===== config.mk =====
export PLATFORM = ihp-sg13g2
export DESIGN_NAME = uart_tx_core
export DESIGN_NICKNAME = d
export VERILOG_FILES = /design/src/rtl/uart_tx_core.sv
export SDC_FILE = /design/constraint.sdc
export NUM_CORES = 1
export LEC_CHECK = 0
export BUFFER_PORTS_ARGS = -buffer_cell sg13g2_buf_2
export CAP_MARGIN = 20
export CORE_MARGIN = 20
export CORE_UTILIZATION = 45
export CTS_BUF_LIST = sg13g2_buf_8 sg13g2_buf_16
export DETAILED_ROUTE_END_ITERATION = 10
export GPL_ROUTABILITY_DRIVEN = 0
export PLACE_DENSITY_LB_ADDON = 0.25
export SLEW_MARGIN = 20
export SYNTH_ARGS = -nofsm -noshare
export SYNTH_HDL_FRONTEND = slang
export SYNTH_SLANG_ARGS = --single-unit

===== constraint.sdc =====
create_clock -name clk -period 1.28 [get_ports clk]
set_input_delay 0.064 -clock clk [delete_from_list [all_inputs] [get_ports clk]]
set_output_delay 0.064 -clock clk [all_outputs]
set_load 0.02 [all_outputs]

===== src/rtl/uart_tx_core.sv =====
// uart_tx_core: UART transmitter. Takes one Word_Len-bit word per valid/ready
// handshake and sends start bit, data LSB first, optional even parity and one
// stop bit on Uart_Tx. All outputs are registered. The line idles high.
//
// Optional feature: define UART_TX_PARITY_EN to insert an even-parity bit
// between the last data bit and the stop bit.
//
// state   | meaning
// --------+------------------------------------------------------------
// S_IDLE  | line high, ready high, waiting for a word
// S_START | start bit (0) for CLKS_PER_BIT cycles
// S_DATA  | data bits, LSB first, CLKS_PER_BIT cycles each
// S_PARITY| even parity of the latched word (UART_TX_PARITY_EN only)
// S_STOP  | stop bit (1); on wrap return to idle and raise ready
`timescale 1ns/1ps

module uart_tx_core #(
   parameter int CLK_FREQ  = 50_000_000,
   parameter int BAUD_RATE = 9600,
   parameter int Word_Len  = 8
) (
   input  logic                clk,
   input  logic                reset,
   input  logic [Word_Len-1:0] tx_data_in,
   input  logic                tx_data_valid,
   output logic                Uart_Tx,
   output logic                tx_data_ready
);

   localparam int CLKS_PER_BIT = CLK_FREQ / BAUD_RATE;
   localparam int CNT_W        = (CLKS_PER_BIT > 1) ? $clog2(CLKS_PER_BIT) : 1;
   localparam int BIT_W        = $clog2(Word_Len);
   localparam logic [CNT_W-1:0] CNT_LAST = CNT_W'(CLKS_PER_BIT - 1);
   localparam logic [BIT_W-1:0] BIT_LAST = BIT_W'(Word_Len - 1);

   typedef enum logic [2:0] {
      S_IDLE,
      S_START,
      S_DATA,
`ifdef UART_TX_PARITY_EN
      S_PARITY,
`endif
      S_STOP
   } state_t;

   state_t              state_q, state_d;
   logic [CNT_W-1:0]    cnt_q, cnt_d;
   logic [BIT_W-1:0]    bit_idx_q, bit_idx_d;
   logic [Word_Len-1:0] shift_q, shift_d;
   logic                tx_q, tx_d;
   logic                ready_q, ready_d;
`ifdef UART_TX_PARITY_EN
   logic                parity_q, parity_d;
`endif
   logic                baud_wrap;

   assign baud_wrap     = (cnt_q == CNT_LAST);
   assign Uart_Tx       = tx_q;
   assign tx_data_ready = ready_q;

   // State and datapath registers; reset forces the line high and aborts any frame.
   always_ff @(posedge clk or negedge reset) begin
      if (!reset) begin
         state_q   <= S_IDLE;
         cnt_q     <= '0;
         bit_idx_q <= '0;
         shift_q   <= '0;
         tx_q      <= 1'b1;
         ready_q   <= 1'b1;
`ifdef UART_TX_PARITY_EN
         parity_q  <= 1'b0;
`endif
      end else begin
         state_q   <= state_d;
         cnt_q     <= cnt_d;
         bit_idx_q <= bit_idx_d;
         shift_q   <= shift_d;
         tx_q      <= tx_d;
         ready_q   <= ready_d;
`ifdef UART_TX_PARITY_EN
         parity_q  <= parity_d;
`endif
      end
   end

   // Next-state logic; tx_d is the value the line takes after this edge,
   // so the start bit appears on the very edge that accepts the word.
   always_comb begin
      state_d   = state_q;
      cnt_d     = cnt_q;
      bit_idx_d = bit_idx_q;
      shift_d   = shift_q;
      tx_d      = tx_q;
      ready_d   = ready_q;
`ifdef UART_TX_PARITY_EN
      parity_d  = parity_q;
`endif

      if (state_q != S_IDLE) begin
         cnt_d = baud_wrap ? '0 : cnt_q + 1'b1;
      end

      case (state_q)
         S_IDLE: begin
            tx_d    = 1'b1;
            ready_d = 1'b1;
            cnt_d   = '0;
            if (tx_data_valid && ready_q) begin
               shift_d   = tx_data_in;
`ifdef UART_TX_PARITY_EN
               parity_d  = ^tx_data_in;
`endif
               bit_idx_d = '0;
               tx_d      = 1'b0;
               ready_d   = 1'b0;
               state_d   = S_START;
            end
         end
         S_START: begin
            if (baud_wrap) begin
               tx_d    = shift_q[0];
               state_d = S_DATA;
            end
         end
         S_DATA: begin
            if (baud_wrap) begin
               if (bit_idx_q == BIT_LAST) begin
`ifdef UART_TX_PARITY_EN
                  tx_d    = parity_q;
                  state_d = S_PARITY;
`else
                  tx_d    = 1'b1;
                  state_d = S_STOP;
`endif
               end else begin
                  bit_idx_d = bit_idx_q + 1'b1;
                  shift_d   = shift_q >> 1;
                  tx_d      = shift_q[1];
               end
            end
         end
`ifdef UART_TX_PARITY_EN
         S_PARITY: begin
            if (baud_wrap) begin
               tx_d    = 1'b1;
               state_d = S_STOP;
            end
         end
`endif
         S_STOP: begin
            if (baud_wrap) begin
               tx_d    = 1'b1;
               ready_d = 1'b1;
               state_d = S_IDLE;
            end
         end
         default: begin
            tx_d    = 1'b1;
            ready_d = 1'b1;
            cnt_d   = '0;
            state_d = S_IDLE;
         end
      endcase
   end

endmodule


# == Word-level counts from Yosys, hierarchy flattened ==
# Cells that the tools add are included.
# classes
addsub,2
eq_ne,12
mux,24
bitwise,1
reduce_logical,10
# op_table
operator,n
2-to-1 mux 13 bit,3
2-to-1 mux 3 bit,8
2-to-1 mux 8 bit,3
case mux 8 bit (2 select lines),1
adder 13 x 1 -> 13 bit (second input constant),1
== test 13 bit (second input constant),1
inequality test 2 bit (second input constant),6
case mux 3 bit (4 select lines),1
== test 3 x 2 -> 1 bit (second input constant),2
case mux 3 bit (2 select lines),1
2-to-1 mux 1 bit,5
AND reduction 5 bit,1
case mux 1 bit (4 select lines),1
AND reduction 4 bit,1
adder 3 x 1 -> 3 bit (second input constant),1
== test 3 x 1 -> 1 bit (second input constant),1
== test 3 bit (second input constant),1
zero test 3 bit,1
case mux 1 bit (3 select lines),1
AND reduction 3 bit,1
nonzero test 3 bit,1
OR reduction 3 bit,1
inequality test 2 x 1 -> 1 bit (second input constant),1
AND reduction 2 bit,1
4 further kinds,4
# totals
reg_bits,29
input_bits,11
out_inout_bits,2
elab_cells,55

# == Logic depth before layout (Yosys ltp) ==
# Gate-level depths: netlist of the first run.
# depth
depth_word,4
ltp_mapped,6
mapped_depth_nobuf,5

# == Worst setup path before layout of the first run ==
# OpenSTA, ideal clock, no wires.
# synth_path
path_type,register -> register
from,register cnt_q[0]
to,register shift_q[6]
setup_ns,0.133
arrival_ns,1.005
t_required_ns,1.147
slack_ns,0.143
stages_incl_launch_ff,7
path_buffers,1
period_less_slack_ns,1.137
path_cell_list,dfrbpq_1 -> nand3_1 -> nor4_2 -> and3_1 -> buf_8 -> o21ai_1 -> a22oi_1
# synth_between
elab_chain_len,3
# synth_lines
element,line_no,rtl
"start, declared",47,"logic [CNT_W-1:0] cnt_q, cnt_d;"
"start signal, assigned",75,cnt_q <= cnt_d;
== test 13 bit,57,assign baud_wrap = (cnt_q == CNT_LAST);
inequality test 2 bit (no line),-,
AND reduction 4 bit (no line),-,
"end signal, assigned",77,shift_q <= shift_d;
"end, declared",49,"logic [Word_Len-1:0] shift_q, shift_d;"
# Every way passes these cells.
# A chain may end at the register's enable or synchronous reset.

# == Final worst setup path of the first run ==
# layout_path
from,register cnt_q[0]
to,register shift_q[1]
# Same word-level chain as after synthesis.

==> results of run 1 <==
through the flow:
step	std cells	instance area, um2	util, %	hold WS, ns
2_1_floorplan	149	2530	-	0.160
3_3_place_gp	176	2720	51.0	0.229
3_5_place_dp	176	2720	51.0	0.242
4_1_cts	181	2840	53.2	0.0798
5_1_grt	182	2870	53.7	0.0882
6_report	182	2870	53.7	0.0836
sequential cells by signal, indices dropped and copies added (netlist names):
| register | flops |
|---|---|
| cnt_q | 13 |
| state_q | 2 |
| shift_q | 8 |
| Uart_Tx | 1 |
| bit_idx_q | 3 |
| tx_data_ready | 1 |
power groups by stage:
stage                     clock network, mW  registers, mW  logic [mW]
after global placement                    0           1.17      0.0352
after global routing                  0.512           1.16      0.0403
after detailed placement                  0           1.17      0.0368
after floorplan                           0           1.17      0.0108
after CTS                             0.486           1.16      0.0368
final                                 0.474           1.16      0.0363
what timing repair did:
action,4_1_cts,5_1_grt
hold endpoints to repair,0,0
setup buffers,0,1
resized for setup,0,3
setup endpoints to repair,0,9
final cells by class:
cell class	count	area share [%]
flip-flops and latches	28	47.8
multi-input cells	104	36.3
repair buffers	32	9.24
clock buffers	5	4.11
inverters	13	2.47
worst max path at each step:
| stage | startpoint | end | slack, ns | cells past startpoint |
|---|---|---|---|---|
| finish | cnt_q[0] | shift_q[1] | 0.12 | 6 |
| global route | cnt_q[10] | shift_q[3] | 0.007 | 7 |
| CTS | cnt_q[0] | shift_q[1] | 0.03 | 5 |
| detailed placement | cnt_q[0] | shift_q[1] | 0.05 | 5 |
| global placement | cnt_q[0] | shift_q[6] | 0.12 | 5 |
| floorplan | cnt_q[0] | shift_q[6] | 0.14 | 6 |
layer usage:
layer	wire length [um]	share of wire (%)	global-route usage, %
Metal2	2040	54	10.4
Metal5	0	0	0
Metal3	1720	45	7.05
Metal4	38	1.0	0
placed cells by master (no fill, tap or decap):
| cell type | count |
|---|---|
| dfrbpq_1 | 28 |
| buf_8 | 5 |
| nor4_2 | 1 |
| xnor2_1 | 7 |
| buf_2 | 14 |
| a21o_1 | 1 |
| nand2b_1 | 14 |
| o21ai_1 | 14 |
| buf_1 | 17 |
| nor2_1 | 15 |
| nand3_1 | 6 |
| mux2_1 | 1 |
| nand4_1 | 4 |
| and2_1 | 3 |
| or3_1 | 1 |
| nor2b_1 | 3 |
| xor2_1 | 6 |
| nor4_1 | 1 |
| nand2b_2 | 1 |
| nor3_1 | 3 |
| a21oi_1 | 4 |
| a22oi_1 | 7 |
| and3_1 | 2 |
| nor3_2 | 1 |
| buf_4 | 1 |
| nand2_1 | 9 |
| inv_1 | 13 |
kinds of logic after synthesis:
family                 after synthesis
flip-flops                          28
AO/OA/AOI/OAI                       26
XOR/XNOR                            13
AND/OR/NAND/NOR                     64
multiplexers                         1
buffers and inverters               17
worst min-delay path: stages:
cell     delay (ns)
buf_2          0.06
nand2_1        0.03
o21ai_1        0.04
==> reports/qor.yml, run 1 <==
status: "finished clean"
rows: 19
cts_htree_levels: 2
pre_cts_slack_ns: 0.0502
dpl.hpwl_um: 2970
nNetsFinal: 195
wl_per_cell_um: 20.9
critPathSlowestCell: "dfrbpq_1"
synth-seq-area-share_pct: 54.3
rr_startpoint: "cnt_q[0]"
ir_worst_vdd_mv: 12.3
wirelength_um: 3800
power.leakage_nw: 169
hp-class: "in -> reg"
synth_area_per_cell_um2: 17.0
ioPinCount: 13
fmaxAchievable_ghz: 0.862
chipHeight_um: 115
crit_path_max_incr_delay_ns: 0.22
synth_nets: 160
die-area_um2: 13200
first_pass_iters: 4
power_switching_uw: 207
path_max_fanout: 7
path_buf_inv: 1
cts_buffer_depth: 2
cts-root-buf: "buf_8"
synthMuxAreaShare_pct: 0.718
vias: 1063
worst_pin_slew_ns: 0.220
maxCapViolations: 0
ys.flop_type: "dfrbpq_1"
r2r_end: "shift_q[1]"
synth_compound_gate_area_share_pct: 9.98
p_int_mw: 1.46
clock-sinks: 28
crit_type: "reg -> reg"
report.final.slew_viol_count: 0
yosys.area.top_type: "dfrbpq_1"
reg2regPathDepth: 6
synthCells: 149
critPathLaunchType: "flip-flop"
n_antenna_cell: 0
drtAntennaViolNets: 0
syn2layout_area_growth_pct: 13.5
rrSetupSlack_ns: 0.12
holdBufCountCts: 0
portBuffers: 12
vias_per_cell: 5.84
post-route-min-period_ns: 1.16
skew_ns: 0.00213
hold_path_depth: 3
grt_max_degree: 9
synth_top_cells_by_count: "dfrbpq_1, nor2_1, nand2b_1, o21ai_1, inv_1"
combinationalPowerShare_pct: 2.2
final.setup.tns_ns: 0
yosysTopAreaCellShare_pct: 54.3
grt_pass1_vias: 1122
antenna_found_initial: 0
min-delay-start: "tx_data_in[7]"
pwr-share-seq_pct: 69.4
drv_fanout: 0
taps: 0
clock_latency_ns: 0.14
hold_viol: 0
syn-cell-area_um2: 2530
setup_viol: 0
powerDensity_nw_per_um2: 583
dr.first_iter.drc_count: 41
synth-simple-area-share_pct: 22.8
drc: 0
p_sw_share_pct: 12.4
path_delay_family: "simple AND/OR/NAND/NOR gates"
yosys_warnings: 1
arrival_ns: 1.17
fin_ws_ns: 0.119
grt_util_all_layers_pct: 4.26
synth_cell_types: 25
die_width_um: 115
synthTopCellsByArea: "dfrbpq_1, nand2b_1, o21ai_1"
min_to: "shift_q[7]"
clk_pin_slew_ns: 0.03
start_util_pct: 47.3
rsz0062_at_grt: "false"
path_cells: "nand3_1 -> nor4_2 -> and3_1 -> o21ai_1 -> buf_4 -> a22oi_1"
worst_ep_required_time_ns: 1.29
clkPwrFrac_pct: 28.4
coreArea_um2: 5340
grt_pass1_wl_um: 6260
synth_comb_area_leader: "simple AND/OR/NAND/NOR gates"
critical_path.endpoint_type: "flip-flop"
ys_ff_latch: 28
total_power_mw: 1.67
cts_made_buffers: 5
slew-limit-headroom_pct: 91.2
multi_input_area_um2: 1040
synth.most_common_cell: "dfrbpq_1"
overflow: 0
drive_above_1_share_pct: 12.6
fin_crit_sh_pct: 90.7
synth_xor_area_share_pct: 7.47
num-fill-cells: 299
seqCellArea_um2: 1370
cts_tree: "built"
Power figures use the tool's default switching activity.
==> run 2: changes to the inputs <==
--- a/config.mk
+++ b/config.mk
@@ -7,6 +7,8 @@
 export LEC_CHECK = 0
 export BUFFER_PORTS_ARGS = -buffer_cell sg13g2_buf_2
 export CAP_MARGIN = 20
+export CELL_PAD_IN_SITES_DETAIL_PLACEMENT = 1
+export CELL_PAD_IN_SITES_GLOBAL_PLACEMENT = 1
 export CORE_MARGIN = 20
 export CORE_UTILIZATION = 45
 export CTS_BUF_LIST = sg13g2_buf_8 sg13g2_buf_16
==> reports/qor.yml, run 2 (synthesis gave the netlist of run 1 again) <==
portBuffers: 12  # unchanged
n_antenna_cell: 0  # unchanged
fmaxAchievable_ghz: 0.811  # was 0.862 GHz
dpl.cell_count: 175  # was 176
min_to: "shift_q[7]"  # unchanged
die_width_um: 115  # unchanged
largest_reg_flops: 13  # unchanged
multi_input_area_um2: 1040  # unchanged
rrSetupSlack_ns: 0.05  # was 0.12 ns
powerDensity_nw_per_um2: 589  # was 583 nW/um2
r2r_end: "bit_idx_q[1]"  # was shift_q[1]
hold_viol: 0  # unchanged
combinationalPowerShare_pct: 2.2  # about the same
crit_type: "reg -> reg"  # unchanged
grt_max_degree: 9  # unchanged
syn2layout_area_growth_pct: 13.5  # unchanged
num-fill-cells: 363  # was 299
first_pass_iters: 4  # unchanged
drv_fanout: 0  # unchanged
setup_viol: 0  # unchanged
dpl.hpwl_um: 3400  # was 2970 um
wl_metal3_um: 1880  # was 1720 um
fin_crit_sh_pct: 96.3  # was 90.7%
cts-root-buf: "buf_8"  # unchanged
p_sw_share_pct: 13.1  # was 12.4%
critical_path.endpoint_type: "flip-flop"  # unchanged
grt_pass1_vias: 1152  # was 1,122
status: "finished clean"  # unchanged
maxCapViolations: 0  # unchanged
p_int_mw: 1.47  # was 1.46 mW
nNetsFinal: 195  # unchanged
overflow: 0  # unchanged
antenna_found_initial: 0  # unchanged
critPathLaunchType: "flip-flop"  # unchanged
clock_latency_ns: 0.14  # about the same
coreArea_um2: 5340  # unchanged
taps: 0  # unchanged
min-delay-start: "tx_data_in[7]"  # unchanged
drtAntennaViolNets: 0  # unchanged
worst_pin_slew_ns: 0.178  # was 0.220 ns
fin_area_um2: 2870  # unchanged
wl_per_cell_um: 24.2  # was 20.9 um
holdBufCountCts: 0  # unchanged
vias_per_cell: 6.04  # was 5.84
power.leakage_nw: 151  # was 169 nW
crit_path_max_incr_delay_ns: 0.23  # was 0.22 ns
rows: 19  # unchanged
finish.utilization_pct: 53.7  # unchanged
slew-limit-headroom_pct: 92.9  # was 91.2%
pwr-share-seq_pct: 68.8  # was 69.4%
cts_htree_levels: 2  # unchanged
wl_metal4_um: 57  # was 38 um
reg.largest.list: "cnt_q x13, shift_q x8, bit_idx_q x3"  # unchanged
worst_ep_required_time_ns: 1.31  # was 1.29 ns
skew_ns: 0.00190  # was 0.00213 ns
critPathLaunch: "cnt_q[0]"  # unchanged
seqCellArea_um2: 1370  # unchanged
dpl_cell_area_um2: 2720  # about the same
layout_commonest_cell: "dfrbpq_1"  # unchanged
total_power_mw: 1.69  # was 1.67 mW
clock-sinks: 28  # unchanged
clk_pin_slew_ns: 0.03  # about the same
ioPinCount: 13  # unchanged
fin_cells: 182  # unchanged
post-route-min-period_ns: 1.23  # was 1.16 ns
wirelength_um: 4400  # was 3800 um
metal2Wirelength_um: 2460  # was 2040 um
drc: 0  # unchanged
path_max_fanout: 5  # was 7
hp-class: "in -> reg"  # unchanged
grt_util_all_layers_pct: 4.88  # was 4.26%
cts_buffer_depth: 2  # unchanged
power_switching_uw: 221  # was 207 uW
regMostFlops: "cnt_q"  # unchanged
fin_ws_ns: 0.0469  # was 0.119 ns
reg2regPathDepth: 6  # unchanged
grt_pass1_wl_um: 7040  # was 6260 um
report.final.slew_viol_count: 0  # unchanged
die-area_um2: 13200  # unchanged
vias: 1099  # was 1,063
cts_tree: "built"  # unchanged
cts_made_buffers: 5  # unchanged
pre_cts_slack_ns: 0.0378  # was 0.0502 ns
ir_worst_vdd_mv: 3.87  # was 12.3 mV
drive_above_1_share_pct: 12.6  # unchanged
clkPwrFrac_pct: 28.9  # was 28.4%
chipHeight_um: 115  # unchanged
rr_startpoint: "cnt_q[0]"  # unchanged
layout_common_cells: "dfrbpq_1, buf_1, nor2_1"  # unchanged
start_util_pct: 47.3  # unchanged
critPathSlowestCell: "dfrbpq_1"  # unchanged
hold_path_depth: 3  # unchanged
path_cells: "nand3_1 -> nor4_2 -> and3_1 -> buf_1 -> a21oi_1 -> or3_1"  # was nand3_1 -> nor4_2 -> and3_1 -> o21ai_1 -> buf_4 -> a22oi_1
arrival_ns: 1.26  # was 1.17 ns
dr.first_iter.drc_count: 40  # was 41
## run 2: cell counts in the layout (fill, tap and decap cells not counted)
Identical to the previous run, type by type.
## run 2: per-layer routing
metal / track usage, % / share of wire, %
Metal2: 12.6 / 56
Metal3: 7.55 / 43
Metal4: 0 / 1.3
Metal5: 0 / 0
## run 2: critical path: cells and delay by family, from the launching register on
kind                   cells  cell delay, ns
AOI/OAI and AO/OA          1            0.08
buffers and inverters      1            0.12
DFF                        1            0.23
and+or+nand+nor            4            0.69
## run 2: metrics by stage
stage	TNS, ns	hold slack [ns]
after floorplan	0	0.160
after global placement	0	0.240
after detailed placement	0	0.247
after CTS	0	0.0921
after global routing	-0.0998	0.0973
final	0	0.0924
## run 2: area by class of cell
class	instances	area share [%]
clock buffer	5	4.11
inverter	13	2.47
multi-input combinational	104	36.3
sequential	28	47.8
timing repair buffer	32	9.24
## run 2: repair_timing
action | CTS | global route
gates resized for setup | 0 | 1
setup buffers | 0 | 2
setup endpoints to repair | 1 | 13
pin swaps | 1 | 3
## run 2: worst max-delay path by stage
stage	endpoint	slack, ns	cells past startpoint
after floorplan	shift_q[6]	0.14	6
after CTS	shift_q[2]	0.0009	5
after detailed placement	shift_q[2]	0.04	5
after global placement	shift_q[6]	0.09	7
after global routing	shift_q[2]	-0.02	6
final	bit_idx_q[1]	0.05	6
## run 2: power groups by stage
stage / Sequential [mW] / Combinational, mW / Clock (mW)
after floorplan: 1.17 / 0.0108 / 0
after global placement: 1.17 / 0.0366 / 0
after detailed placement: 1.17 / 0.0381 / 0
after CTS: 1.16 / 0.0384 / 0.497
after global routing: 1.16 / 0.0424 / 0.521
final: 1.16 / 0.0379 / 0.488
